This run uses the ASAP7 PDK with modified .lib files. The gates' delay, capacitance and power values were changed, so the results differ from those of the original ASAP7. The other PDK files (.lef, .gds, wire RC) are unchanged.

<file path="src/rtl/rv32i_dataportarbiter.sv">
// Two-master arbiter for the shared data port of the instruction/data RAM.
// Master 0 is the load/store unit; master 1 is the loader/debug master.
module rv32i_dataportarbiter #(
  parameter int unsigned ADDR_WIDTH   = 15,
  parameter int unsigned STARVE_LIMIT = 8
) (
  input  logic                  clk,
  input  logic                  rst_n,
  input  logic                  m0_req,
  input  logic                  m0_we,
  input  logic [3:0]            m0_be,
  input  logic [ADDR_WIDTH-1:0] m0_addr,
  input  logic [31:0]           m0_wdata,
  input  logic                  m1_req,
  input  logic                  m1_we,
  input  logic [3:0]            m1_be,
  input  logic [ADDR_WIDTH-1:0] m1_addr,
  input  logic [31:0]           m1_wdata,
  input  logic                  m1_lock,
  output logic                  m0_gnt,
  output logic                  m1_gnt,
  output logic                  m0_rvalid,
  output logic                  m1_rvalid,
  output logic [31:0]           m0_rdata,
  output logic [31:0]           m1_rdata,
  output logic [ADDR_WIDTH-1:0] d_addr,
  output logic                  d_we,
  output logic [3:0]            d_be,
  output logic [31:0]           d_wdata,
  input  logic [31:0]           d_rdata
);

  localparam logic [7:0] STARVE_MAX = 8'(STARVE_LIMIT);

  typedef enum logic {ARB, LOCK1} state_e;
  typedef enum logic [1:0] {OWN_NONE, OWN_M0, OWN_M1} owner_e;

  state_e     state_q, state_d;
  owner_e     owner_q, owner_d;
  logic       is_read_q, is_read_d;
  logic [7:0] starve_q, starve_d;

  always_ff @(posedge clk or negedge rst_n) begin
    if (!rst_n) begin
      state_q   <= ARB;
      owner_q   <= OWN_NONE;
      is_read_q <= 1'b0;
      starve_q  <= 8'd0;
    end else begin
      state_q   <= state_d;
      owner_q   <= owner_d;
      is_read_q <= is_read_d;
      starve_q  <= starve_d;
    end
  end

  // Grant is gated by rst_n so the port is quiet while reset is asserted.
  always_comb begin
    state_d   = state_q;
    starve_d  = starve_q;
    owner_d   = OWN_NONE;
    is_read_d = 1'b0;
    m0_gnt    = 1'b0;
    m1_gnt    = 1'b0;
    if (rst_n) begin
      case (state_q)
        ARB: begin
          if (m1_req && (!m0_req || (starve_q == STARVE_MAX))) begin
            m1_gnt = 1'b1;
          end else if (m0_req) begin
            m0_gnt = 1'b1;
          end
          if (m1_gnt && m1_lock) begin
            state_d = LOCK1;
          end
        end
        LOCK1: begin
          m1_gnt = m1_req;
          if (!m1_lock) begin
            state_d = ARB;
          end
        end
        default: state_d = ARB;
      endcase

      if (m1_gnt) begin
        starve_d = 8'd0;
      end else if (m1_req && (starve_q != STARVE_MAX)) begin
        starve_d = starve_q + 8'd1;
      end

      if (m0_gnt) begin
        owner_d   = OWN_M0;
        is_read_d = !m0_we;
      end else if (m1_gnt) begin
        owner_d   = OWN_M1;
        is_read_d = !m1_we;
      end
    end
  end

  // With no grant the address/data mux rests on master 0.
  always_comb begin
    d_addr  = m1_gnt ? m1_addr  : m0_addr;
    d_wdata = m1_gnt ? m1_wdata : m0_wdata;
    d_we    = (m0_gnt && m0_we) || (m1_gnt && m1_we);
    d_be    = m0_gnt ? m0_be : (m1_gnt ? m1_be : 4'b0000);
  end

  always_comb begin
    m0_rvalid = (owner_q == OWN_M0);
    m1_rvalid = (owner_q == OWN_M1);
    m0_rdata  = (m0_rvalid && is_read_q) ? d_rdata : 32'd0;
    m1_rdata  = (m1_rvalid && is_read_q) ? d_rdata : 32'd0;
  end

endmodule

</file>
<file path="config.mk">
export PLATFORM = asap7
export DESIGN_NAME = rv32i_dataportarbiter
export DESIGN_NICKNAME = d
export VERILOG_FILES = /design/src/rtl/rv32i_dataportarbiter.sv
export SDC_FILE = /design/constraint.sdc
export NUM_CORES = 1
export LEC_CHECK = 0
export BC_NLDM_LIB_FILES = /design/modified/asap7sc7p5t_AO_RVT_FF_nldm_211120.lib /design/modified/asap7sc7p5t_INVBUF_RVT_FF_nldm_220122.lib /design/modified/asap7sc7p5t_OA_RVT_FF_nldm_211120.lib /design/modified/asap7sc7p5t_SIMPLE_RVT_FF_nldm_211120.lib /design/modified/asap7sc7p5t_SEQ_RVT_FF_nldm_220123.lib
export BUFFER_PORTS_ARGS = -buffer_cell BUFx2_ASAP7_75t_R
export CAP_MARGIN = 20
export CORE_MARGIN = 2
export CORE_UTILIZATION = 39
export CORNER = BC
export DETAILED_ROUTE_END_ITERATION = 7
export PLACE_DENSITY = 0.88
export RECOVER_POWER = 100
export SLEW_MARGIN = 10
export SYNTH_ARGS = -nofsm -noshare
export SYNTH_HDL_FRONTEND = slang
export SYNTH_SLANG_ARGS = --single-unit
</file>
<file path="constraint.sdc">
# times in ps, capacitances in fF
create_clock -name clk -period 480 [get_ports clk]
set_input_delay 72 -clock clk [delete_from_list [all_inputs] [get_ports clk]]
set_output_delay 72 -clock clk [all_outputs]
set_load 1 [all_outputs]
</file>
<file path="asap7_excerpts/config.mk">
# Excerpt of asap7/config.mk
# The design's config.mk overrides what is set with ?=.
export DONT_USE_CELLS          = *x1p*_ASAP7* *xp*_ASAP7*
export DONT_USE_CELLS          += SDF* ICG*
export PLACE_DENSITY ?= 0.60
export MIN_ROUTING_LAYER       ?= M2
export MIN_CLK_ROUTING_LAYER   ?= M4
export MAX_ROUTING_LAYER       ?= M7
</file>
<file path="asap7_excerpts/tech.lef">
# Excerpt of asap7/lef/asap7_tech_1x_201209.lef
LAYER M1
  TYPE ROUTING ;
  DIRECTION VERTICAL ;
  PITCH 0.036 ;
  WIDTH 0.018 ;
END M1
LAYER M2
  TYPE ROUTING ;
  DIRECTION HORIZONTAL ;
  WIDTH 0.018 ;
  PITCH 0.045 0.036 ;
END M2
LAYER M3
  TYPE ROUTING ;
  DIRECTION VERTICAL ;
  PITCH 0.036 ;
  WIDTH 0.018 ;
END M3
LAYER M4
  TYPE ROUTING ;
  DIRECTION HORIZONTAL ;
  PITCH 0.048 ;
  WIDTH 0.024 ;
END M4
LAYER M5
  TYPE ROUTING ;
  DIRECTION VERTICAL ;
  PITCH 0.048 ;
  WIDTH 0.024 ;
END M5
LAYER M6
  TYPE ROUTING ;
  DIRECTION HORIZONTAL ;
  PITCH 0.064 ;
  WIDTH 0.032 ;
END M6
LAYER M7
  TYPE ROUTING ;
  DIRECTION VERTICAL ;
  PITCH 0.064 ;
  WIDTH 0.032 ;
  TYPE ROUTING ;
  DIRECTION VERTICAL ;
END M7
# Excerpt of asap7/lef/asap7sc7p5t_28_R_1x_220121a.lef
SITE asap7sc7p5t
  CLASS CORE ;
  SIZE 0.054 BY 0.270 ;
END asap7sc7p5t
</file>
<file path="asap7_excerpts/setRC.tcl">
# Excerpt of asap7/setRC.tcl
# kohm/um and fF/um, for estimates until the routed wires are extracted.
set_layer_rc -layer M2 -resistance 4.62311E-02 -capacitance 1.84542E-01
set_layer_rc -layer M3 -resistance 3.63251E-02 -capacitance 1.53955E-01
set_layer_rc -layer M4 -resistance 2.03083E-02 -capacitance 1.89434E-01
set_layer_rc -layer M5 -resistance 1.93005E-02 -capacitance 1.71593E-01
set_layer_rc -layer M6 -resistance 1.18619E-02 -capacitance 1.76146E-01
set_layer_rc -layer M7 -resistance 1.25311E-02 -capacitance 1.47030E-01
set_wire_rc -signal -resistance 3.23151E-02 -capacitance 1.73323E-01
set_wire_rc -clock -resistance 5.13971E-02 -capacitance 1.44549E-01
</file>
<file path="asap7_excerpts/modified/cells.lib">
/* modified .lib (not the original values) */
/* Excerpt of the modified library that the flow read. Cells: for some kinds of gate, the type with
   the most instances after synthesis. It also covers part of the worst setup path after synthesis.
   Some of that path's arcs have their delay table, with only the index points near the path's slews
   and loads. Further tables are examples, with their first few index points only. Units and nominal
   conditions, the same in each file, are given once. Everything else is left out. */
/* /design/modified/asap7sc7p5t_AO_RVT_FF_nldm_211120.lib (modified) */
library (asap7sc7p5t_AO_RVT_FF_nldm_211120) {
  delay_model : table_lookup;
  capacitive_load_unit (1,ff);
  leakage_power_unit : "1pW";
  time_unit : "1ps";
  voltage_unit : "1V";
  input_threshold_pct_fall : 50;
  input_threshold_pct_rise : 50;
  nom_voltage : 0.77;
  output_threshold_pct_fall : 50;
  output_threshold_pct_rise : 50;
  slew_lower_threshold_pct_fall : 10;
  slew_lower_threshold_pct_rise : 10;
  slew_upper_threshold_pct_fall : 90;
  slew_upper_threshold_pct_rise : 90;
  lu_table_template (delay_template_7x7_x1) {
    variable_1 : input_net_transition;
    variable_2 : total_output_net_capacitance;
  }
  cell (AO21x1_ASAP7_75t_R) {
    area : 0.08748;
    leakage_power () {
      value : 72.9934;
    }
    pin (Y) {
      direction : output;
      function : "(A1 * A2) + (B)";
      max_capacitance : 46.08;
      timing () {
        related_pin : "A2";
        timing_sense : positive_unate;
        timing_type : combinational;
        cell_fall (delay_template_7x7_x1) {
          index_1 ("10, 20, 40");
          index_2 ("0.72, 1.44");
          values ( \
            "15.7885, 18.0805", \
            "18.5404, 20.8645", \
            "22.4405, 24.8313" \
          );
        }
      }
    }
    pin (A1) {
      direction : input;
      capacitance : 0.564207;
      rise_capacitance : 0.564207;
      fall_capacitance : 0.556553;
    }
    pin (A2) {
      direction : input;
      capacitance : 0.577097;
      rise_capacitance : 0.577097;
      fall_capacitance : 0.576941;
    }
    pin (B) {
      direction : input;
      capacitance : 0.577361;
      rise_capacitance : 0.570404;
      fall_capacitance : 0.577361;
    }
  }
}
/* /design/modified/asap7sc7p5t_INVBUF_RVT_FF_nldm_220122.lib (modified) */
library (asap7sc7p5t_INVBUF_RVT_FF_nldm_211120) {
  lu_table_template (delay_template_7x7_x1) {
    variable_1 : input_net_transition;
    variable_2 : total_output_net_capacitance;
  }
  cell (BUFx2_ASAP7_75t_R) {
    area : 0.0729;
    leakage_power () {
      value : 55.6663;
    }
    pin (Y) {
      direction : output;
      function : "A";
      max_capacitance : 92.16;
    }
    pin (A) {
      direction : input;
      capacitance : 0.663598;
      rise_capacitance : 0.663598;
      fall_capacitance : 0.663212;
    }
  }
  cell (BUFx3_ASAP7_75t_R) {
    area : 0.08748;
    pin (Y) {
      direction : output;
      function : "A";
      max_capacitance : 92.16;
      timing () {
        related_pin : "A";
        timing_sense : positive_unate;
        timing_type : combinational;
        cell_fall (delay_template_7x7_x1) {
          index_1 ("40, 80");
          index_2 ("5.76, 11.52");
          values ( \
            "32.2755, 38.3603", \
            "40.6658, 46.8933" \
          );
        }
      }
    }
    pin (A) {
      direction : input;
      capacitance : 0.79754;
      rise_capacitance : 0.797371;
      fall_capacitance : 0.79754;
    }
  }
  cell (INVx1_ASAP7_75t_R) {
    area : 0.04374;
    leakage_power () {
      value : 29.6807;
    }
    pin (Y) {
      direction : output;
      function : "!A";
      max_capacitance : 46.08;
      timing () {
        related_pin : "A";
        timing_sense : negative_unate;
        timing_type : combinational;
        cell_rise (delay_template_7x7_x1) {
          index_1 ("5, 10, 20");
          index_2 ("0.72, 1.44");
          values ( \
            "9.21503, 12.7189", \
            "11.8374, 15.7026", \
            "15.5485, 20.6827" \
          );
        }
      }
    }
    pin (A) {
      direction : input;
      capacitance : 0.533298;
      rise_capacitance : 0.533269;
      fall_capacitance : 0.533298;
    }
  }
}
/* /design/modified/asap7sc7p5t_OA_RVT_FF_nldm_211120.lib (modified) */
library (asap7sc7p5t_OA_RVT_FF_nldm_211120) {
  lu_table_template (delay_template_7x7_x1) {
    variable_1 : input_net_transition;
    variable_2 : total_output_net_capacitance;
  }
  power_lut_template (power_template_7x7_x1) {
    variable_1 : input_transition_time;
    variable_2 : total_output_net_capacitance;
  }
  cell (OA211x2_ASAP7_75t_R) {
    area : 0.11664;
    leakage_power () {
      value : 97.7843;
    }
    pin (Y) {
      direction : output;
      function : "(A1 * B * C) + (A2 * B * C)";
      max_capacitance : 92.16;
      internal_power () {
        related_pin : "C";
        when : "(!A1 * A2 * B)";
        rise_power (power_template_7x7_x1) {
          index_1 ("5, 10, 20");
          index_2 ("1.44, 2.88, 5.76");
          values ( \
            "0.217684, 0.223375, 0.232133", \
            "0.215665, 0.221163, 0.229998", \
            "0.21316, 0.217805, 0.220514" \
          );
        }
      }
    }
    pin (A1) {
      direction : input;
      capacitance : 0.551989;
      rise_capacitance : 0.547372;
      fall_capacitance : 0.551989;
    }
    pin (A2) {
      direction : input;
      capacitance : 0.581827;
      rise_capacitance : 0.581468;
      fall_capacitance : 0.581827;
    }
    pin (B) {
      direction : input;
      capacitance : 0.445757;
      rise_capacitance : 0.445757;
      fall_capacitance : 0.438897;
    }
    pin (C) {
      direction : input;
      capacitance : 0.456206;
      rise_capacitance : 0.456206;
      fall_capacitance : 0.447925;
    }
  }
  cell (OAI21x1_ASAP7_75t_R) {
    area : 0.11664;
    pin (Y) {
      direction : output;
      function : "(!A1 * !A2) + (!B)";
      max_capacitance : 46.08;
      timing () {
        related_pin : "A1";
        timing_sense : negative_unate;
        timing_type : combinational;
        cell_fall (delay_template_7x7_x1) {
          index_1 ("20, 40, 80");
          index_2 ("2.88, 5.76, 11.52, 23.04");
          values ( \
            "24.5685, 36.0151, 58.0516, 101.733", \
            "29.3521, 42.5609, 65.7208, 109.378", \
            "35.9868, 51.9416, 78.5046, 124.657" \
          );
        }
      }
    }
    pin (A1) {
      direction : input;
      capacitance : 1.26399;
      rise_capacitance : 1.26399;
      fall_capacitance : 1.24942;
    }
    pin (A2) {
      direction : input;
      capacitance : 1.1005;
      rise_capacitance : 1.09916;
      fall_capacitance : 1.1005;
    }
    pin (B) {
      direction : input;
      capacitance : 1.40647;
      rise_capacitance : 1.40584;
      fall_capacitance : 1.40647;
    }
  }
}
/* /design/modified/asap7sc7p5t_SIMPLE_RVT_FF_nldm_211120.lib (modified) */
library (asap7sc7p5t_SIMPLE_RVT_FF_nldm_250407) {
  lu_table_template (delay_template_7x7) {
    variable_1 : input_net_transition;
    variable_2 : total_output_net_capacitance;
  }
  power_lut_template (power_template_7x7) {
    variable_1 : input_transition_time;
    variable_2 : total_output_net_capacitance;
  }
  cell (AND2x2_ASAP7_75t_R) {
    area : 0.08748;
    cell_leakage_power : 91.3895;
    leakage_power () {
      value : 91.3895;
    }
    pin (Y) {
      direction : output;
      function : "(A * B)";
      max_capacitance : 92.16;
      internal_power () {
        related_pin : "B";
        rise_power (power_template_7x7) {
          index_1 ("5, 10");
          index_2 ("1.44, 2.88, 5.76");
          values ( \
            "0.375358, 0.387893, 0.399957", \
            "0.369682, 0.380639, 0.393924" \
          );
        }
      }
    }
    pin (A) {
      direction : input;
      capacitance : 0.463732;
      rise_capacitance : 0.463732;
      fall_capacitance : 0.454474;
    }
    pin (B) {
      direction : input;
      capacitance : 0.473149;
      rise_capacitance : 0.472434;
      fall_capacitance : 0.473149;
    }
  }
  cell (AND4x1_ASAP7_75t_R) {
    area : 0.10206;
    pin (Y) {
      direction : output;
      function : "(A * B * C * D)";
      max_capacitance : 46.08;
      timing () {
        related_pin : "D";
        timing_sense : positive_unate;
        timing_type : combinational;
        cell_rise (delay_template_7x7) {
          index_1 ("40, 80");
          index_2 ("0.72, 1.44, 2.88");
          values ( \
            "32.4902, 36.3913, 42.8751", \
            "35.3091, 39.2899, 45.8806" \
          );
        }
      }
    }
    pin (A) {
      direction : input;
      capacitance : 0.539224;
      rise_capacitance : 0.538238;
      fall_capacitance : 0.539224;
    }
    pin (B) {
      direction : input;
      capacitance : 0.503364;
      rise_capacitance : 0.503364;
      fall_capacitance : 0.494719;
    }
    pin (C) {
      direction : input;
      capacitance : 0.501931;
      rise_capacitance : 0.501931;
      fall_capacitance : 0.492518;
    }
    pin (D) {
      direction : input;
      capacitance : 0.516646;
      rise_capacitance : 0.516646;
      fall_capacitance : 0.506635;
    }
  }
  cell (NAND2x1_ASAP7_75t_R) {
    area : 0.08748;
    cell_leakage_power : 45.2741;
    leakage_power () {
      value : 45.2741;
    }
    pin (Y) {
      direction : output;
      function : "(!A) + (!B)";
      max_capacitance : 46.08;
      timing () {
        related_pin : "A";
        timing_sense : negative_unate;
        timing_type : combinational;
        cell_rise (delay_template_7x7) {
          index_1 ("5, 10");
          index_2 ("0.72, 1.44, 2.88");
          values ( \
            "9.38348, 11.8062, 16.5157", \
            "11.3667, 13.8039, 18.5454" \
          );
        }
      }
    }
    pin (A) {
      direction : input;
      capacitance : 1.25162;
      rise_capacitance : 1.25162;
      fall_capacitance : 1.21256;
    }
    pin (B) {
      direction : input;
      capacitance : 1.25344;
      rise_capacitance : 1.25157;
      fall_capacitance : 1.25344;
    }
  }
  cell (OR4x1_ASAP7_75t_R) {
    area : 0.10206;
    cell_leakage_power : 74.4362;
    leakage_power () {
      value : 74.4362;
    }
    pin (Y) {
      direction : output;
      function : "(A) + (B) + (C) + (D)";
      max_capacitance : 46.08;
      timing () {
        related_pin : "A";
        timing_sense : positive_unate;
        timing_type : combinational;
        cell_rise (delay_template_7x7) {
          index_1 ("5, 10, 20");
          index_2 ("0.72, 1.44, 2.88");
          values ( \
            "10.9753, 13.2414, 17.4913", \
            "12.5435, 14.8123, 19.0747", \
            "14.7052, 17.0193, 21.3179" \
          );
        }
      }
    }
    pin (A) {
      direction : input;
      capacitance : 0.716054;
      rise_capacitance : 0.716054;
      fall_capacitance : 0.714364;
    }
    pin (B) {
      direction : input;
      capacitance : 0.668873;
      rise_capacitance : 0.656337;
      fall_capacitance : 0.668873;
    }
    pin (C) {
      direction : input;
      capacitance : 0.667444;
      rise_capacitance : 0.653636;
      fall_capacitance : 0.667444;
    }
    pin (D) {
      direction : input;
      capacitance : 0.687183;
      rise_capacitance : 0.67217;
      fall_capacitance : 0.687183;
    }
  }
  cell (TIEHIx1_ASAP7_75t_R) {
    area : 0.04374;
    cell_leakage_power : 1.00322;
    leakage_power () {
      value : 1.00322;
    }
    pin (H) {
      direction : output;
      function : "1";
    }
  }
  cell (XNOR2x2_ASAP7_75t_R) {
    area : 0.16038;
    cell_leakage_power : 168.258;
    leakage_power () {
      value : 168.258;
    }
    pin (Y) {
      direction : output;
      function : "(A * B) + (!A * !B)";
      max_capacitance : 92.16;
      timing () {
        related_pin : "A";
        timing_sense : non_unate;
        timing_type : combinational;
        cell_rise (delay_template_7x7) {
          index_1 ("5, 10");
          index_2 ("1.44, 2.88");
          values ( \
            "38.9824, 43.2451", \
            "41.1545, 45.4274" \
          );
        }
      }
    }
    pin (A) {
      direction : input;
      capacitance : 1.11471;
      rise_capacitance : 1.1081;
      fall_capacitance : 1.11471;
    }
    pin (B) {
      direction : input;
      capacitance : 1.04477;
      rise_capacitance : 1.04477;
      fall_capacitance : 0.945764;
    }
  }
}
/* /design/modified/asap7sc7p5t_SEQ_RVT_FF_nldm_220123.lib (modified) */
library (asap7sc7p5t_SEQ_RVT_FF_nldm_220123) {
  lu_table_template (delay_template_7x7) {
    variable_1 : input_net_transition;
    variable_2 : total_output_net_capacitance;
  }
  power_lut_template (passive_power_template_7x1) {
    variable_1 : input_transition_time;
  }
  cell (DFFASRHQNx1_ASAP7_75t_R) {
    area : 0.37908;
    leakage_power () {
      value : 144.91;
    }
    pin (QN) {
      direction : output;
      function : "IQN";
      max_capacitance : 46.08;
      timing () {
        related_pin : "CLK";
        timing_sense : non_unate;
        timing_type : rising_edge;
        cell_rise (delay_template_7x7) {
          index_1 ("5, 10");
          index_2 ("2.88, 5.76");
          values ( \
            "80.5714, 97.4111", \
            "83.2301, 100.066" \
          );
        }
      }
    }
    pin (CLK) {
      direction : input;
      capacitance : 0.417616;
      rise_capacitance : 0.417616;
      fall_capacitance : 0.417455;
      internal_power () {
        when : "(!D * !RESETN * !SETN * !QN)";
        rise_power (passive_power_template_7x1) {
          index_1 ("5, 10, 20");
          values ( \
            "0.391365, 0.385702, 0.380217" \
          );
        }
      }
    }
    pin (D) {
      direction : input;
      capacitance : 0.517446;
      rise_capacitance : 0.517446;
      fall_capacitance : 0.515024;
    }
    pin (RESETN) {
      direction : input;
      capacitance : 0.666414;
      rise_capacitance : 0.666414;
      fall_capacitance : 0.664251;
    }
    pin (SETN) {
      direction : input;
      capacitance : 0.966502;
      rise_capacitance : 0.964551;
      fall_capacitance : 0.966502;
    }
    ff (IQN,IQNN) {
      clear : "!SETN";
      clocked_on : "CLK";
      next_state : "!D";
      preset : "!RESETN";
    }
  }
}
</file>
(results with the modified .lib)
* Use of the excerpt's cells after synthesis *
cells by type
  cell type        count  area of all instances (um2)
  AND2x2           71     6.211
  OA211x2          47     5.482
  AO21x1           47     4.112
  BUFx2            22     1.604
  DFFASRHQNx1      12     4.549
  INVx1            9      0.394
  BUFx3            6      0.525
  OAI21x1          4      0.467
  NAND2x1          4      0.350
  OR4x1            3      0.306
  XNOR2x2          2      0.321
  AND4x1           1      0.102
  TIEHIx1          1      0.044
  other types (9)  28     3.106
  total            257    27.571

* Slew, load and delay along the worst setup path after synthesis *
OpenSTA, ideal clock, no wires.

start of the path
  path kind = register to output
  clock arrival at the launching flip-flop = 0.0 ps

arc by arc
  cell type    pins     edges       slew at the input (ps)  fanout  output load (fF)  arc delay (ps)
  DFFASRHQNx1  CLK->QN  rise->rise  0.0                     6       4.62              88.1
  AND4x1       D->Y     rise->rise  65.0                    1       0.84              34.9
  AND5x2       E->Y     rise->rise  15.7                    6       4.58              46.9
  OAI21x1      A1->Y    rise->fall  29.4                    10      6.66              42.6
  BUFx3        A->Y     fall->fall  70.9                    10      5.77              38.8
  AO21x1       A2->Y    fall->fall  18.4                    1       1.00              19.0

end of the path
  data arrival time = 270.4 ps
  required time = 408.0 ps
  setup slack = 137.6 ps

(results with the modified .lib)
==> flow_metrics.env <==
export IMPL_syn_inst=257
export IMPL_wirelength_um=1450
export IMPL_layoutNonFillerInstCount=569
export IMPL_m4WireLength_um=317
export IMPL_max_cap_violations=0
export IMPL_nNetsFinal=652
export IMPL_dp_hpwl_um=1280
export IMPL_gp_congestion=0.622
export IMPL_numCtsBuffers=3
export IMPL_die_area_sq_um=154
export IMPL_rows=30
export IMPL_clockBufferDepth=2
export IMPL_worstSetupStartpointType="flip-flop"
export IMPL_synth_ff_latch_count=12
export IMPL_rsz0062_at_grt="no"
export IMPL_grt_overflow=0
export IMPL_finalHoldViolCount=0
export IMPL_drc=0
export IMPL_dr_wl_m3_um=563
export IMPL_grt_pass1_vias=3578
export IMPL_cts_resized=0
export IMPL_grt_use_total_pct=10.6
export IMPL_crit_arrival_ps=387
export IMPL_vias=3778
export IMPL_die_h_um=12.4
export IMPL_start_util_pct=40.9
export IMPL_cts_tree="done"
export IMPL_m2Wirelength_um=378
export IMPL_finalMaxSlewViolations=0
export IMPL_drt_iter0_markers=190
export IMPL_htree_num_levels=1
export IMPL_synth_seq_area_share_pct=16.5
export IMPL_via_per_inst=6.64
export IMPL_syn_area_per_cell_sq_um=0.107
export IMPL_yosysUniqueCellTypes=22
export IMPL_die_x_um=12.4
export IMPL_synth_warnings=1
export IMPL_coreArea_sq_um=67.4
export IMPL_final_setup_skew_ps=1.98
export IMPL_p_leak_nw=24.8
export IMPL_final_layout_size_suffix_gt1_share_pct=77.6
export IMPL_root_buffer="BUFx2"
export IMPL_wl_per_cell_um=2.56
export IMPL_cts_setup_buffers=0
export IMPL_netlist_area_sq_um=27.6
export IMPL_crit_chain="AND4x1, AND5x2, OAI21x1, BUFx3, AO21x1, BUFx2"
export IMPL_num_antenna_cells=0
export IMPL_ant_nets=0
export IMPL_required_ps=408
export IMPL_fmax_ghz=2.18
export IMPL_numPortBuffers=260
export IMPL_fin_setup_tns_ps=0
export IMPL_path_clk_slew_ps=18
export IMPL_grt_max_degree=52
export IMPL_grt_pass1_wl_um=2060
export IMPL_status="completed"
export IMPL_insertion_delay_ps=38
export IMPL_fillerInstances=412
export IMPL_min_path_type="in2async"
export IMPL_syn2layout_area_growth_pct=71.9
export IMPL_crit_type="reg2out"
export IMPL_worst_pin_slew_ps=162
export IMPL_drt_pass1_iterations=4
export IMPL_placedCellCount=566
export IMPL_ios=261
export IMPL_worstSetupEndpointType="output pin"
export IMPL_fin_crit_sh_pct=95.7
export IMPL_cpMaxStageDelayCell="DFFASRHQNx1"
export IMPL_power_density_mw_per_mm2=3510
export IMPL_cts_hold_fix_buffers=0
export IMPL_slew_headroom_pct=49.4
export IMPL_power_mw=0.166
export IMPL_setup_viol=0
export IMPL_ir_drop_uv=1100
export IMPL_cp_max_fo=47
export IMPL_cp_slowest_stage_delay_ps=95
export IMPL_numClockSinks=12
export IMPL_layout_min_cycle_time_ps=459
==> report_power, final <==
group | switching (mW) | internal (mW) | total (mW)
clock | 0.0111 | 0.00645 | 0.0175
sequential | 0.0102 | 0.0399 | 0.0501
combinational | 0.0466 | 0.0522 | 0.0988
total | 0.0678 | 0.0985 | 0.166
==> kinds of logic (layout without fill, tap and decap cells) <==
| kind of cell | Yosys count | after routing | synth area share (%) |
|---|---|---|---|
| xor gates and xnor gates | 4 | 4 | 2.33 |
| buffers and inverters | 37 | 278 | 9.15 |
| other | 1 | 12 | 0.159 |
| DFF | 12 | 12 | 16.5 |
| AOI/OAI and AO/OA | 106 | 106 | 40.0 |
| and+or+nand+nor | 97 | 97 | 31.8 |
==> cells in the mapped netlist <==
master	instances	share of area [%]
TIEHIx1	1	0.16
OA211x2	47	20
OA21x2	1	0.37
INVx1	9	1.4
BUFx3	6	1.9
BUFx2	22	5.8
NAND2x1	4	1.3
AO32x1	6	2.5
AND2x2	71	23
OR5x1	1	0.42
AND3x1	13	4.1
AND4x1	1	0.37
AO21x1	47	15
AND5x2	1	1.1
OR4x1	3	1.1
OA222x2	1	0.63
OAI21x1	4	1.7
OR2x2	1	0.32
XOR2x2	2	1.2
XNOR2x2	2	1.2
OR3x1	2	0.63
DFFASRHQNx1	12	16
==> registers in the layout, indices dropped and copies added, names as in the netlist <==
| signal | flops |
|---|---|
| owner_q | 2 |
| is_read_q | 1 |
| starve_q | 8 |
| state_q | 1 |
==> layout make-up <==
type                       count  area, sq um  area share, %
sequential                    12         4.55           9.60
clock buffer                   3        0.219          0.461
timing repair buffer         266         19.5           41.2
inverter                       9        0.394          0.831
tap                           60         1.75           3.69
tie                           12        0.525           1.11
multi-input combinational    207         20.5           43.2
==> cell usage in the layout (no fill, tap or decap) <==
master         n
AO21x1        47
AND5x2         1
INVx1          9
AO32x1         6
DFFASRHQNx1   12
OA21x2         1
AND3x1        13
OR2x2          1
BUFx2        265
BUFx6f         1
NAND2x1        4
XOR2x2         2
OA211x2       47
OR3x1          2
AND4x1         1
OAI21x1        4
XNOR2x2        2
BUFx3          3
OA222x2        1
OR5x1          1
AND2x2        71
OR4x1          3
TIEHIx1       12
==> worst max-delay path, delay by kind of cell, from the launching register on <==
family          cells  cell delay, ps
buf+inv             2              80
flops               1              95
simple gates        2             110
compound gates      2              56
==> worst paths after layout <==
kind / cells past startpoint / startpoint / slack [ps] / end
hold / removal: 2 / rst_n / 39 / starve_q[4]
setup reg to reg: 4 / starve_q[5] / 155 / state_q
hold reg to reg: 2 / starve_q[2] / 91 / starve_q[2]
min in group clk: 3 / m1_we / 51 / is_read_q
max in group asynchronous: 2 / rst_n / 418 / starve_q[6]
setup / recovery: 6 / starve_q[5] / 21 / d_wdata[20]
==> per-layer routing <==
layer | global-route usage (%) | share of wire, % | vias to the layer above
M1 | - | - | 1422
M2 | 17.0 | 26 | 1782
M3 | 18.5 | 39 | 421
M4 | 10.6 | 22 | 153
M5 | 7.27 | 13 | 0
M6 | 0 | 0 | 0
M7 | 0 | 0 | -
==> per-stage QoR <==
step	hold slack, ps	worst slack (ps)	cell area [sq um]	utilization [%]
6_report	38.6	20.6	47.4	70.4
2_1_floorplan	42.6	138	28.1	-
3_3_place_gp	80.0	72.5	47.2	70.1
4_1_cts	36.3	19.9	47.4	70.4
5_1_grt	39.0	5.45	47.4	70.4
3_5_place_dp	78.9	67.4	47.2	70.1
Power figures use the tool's default switching activity.
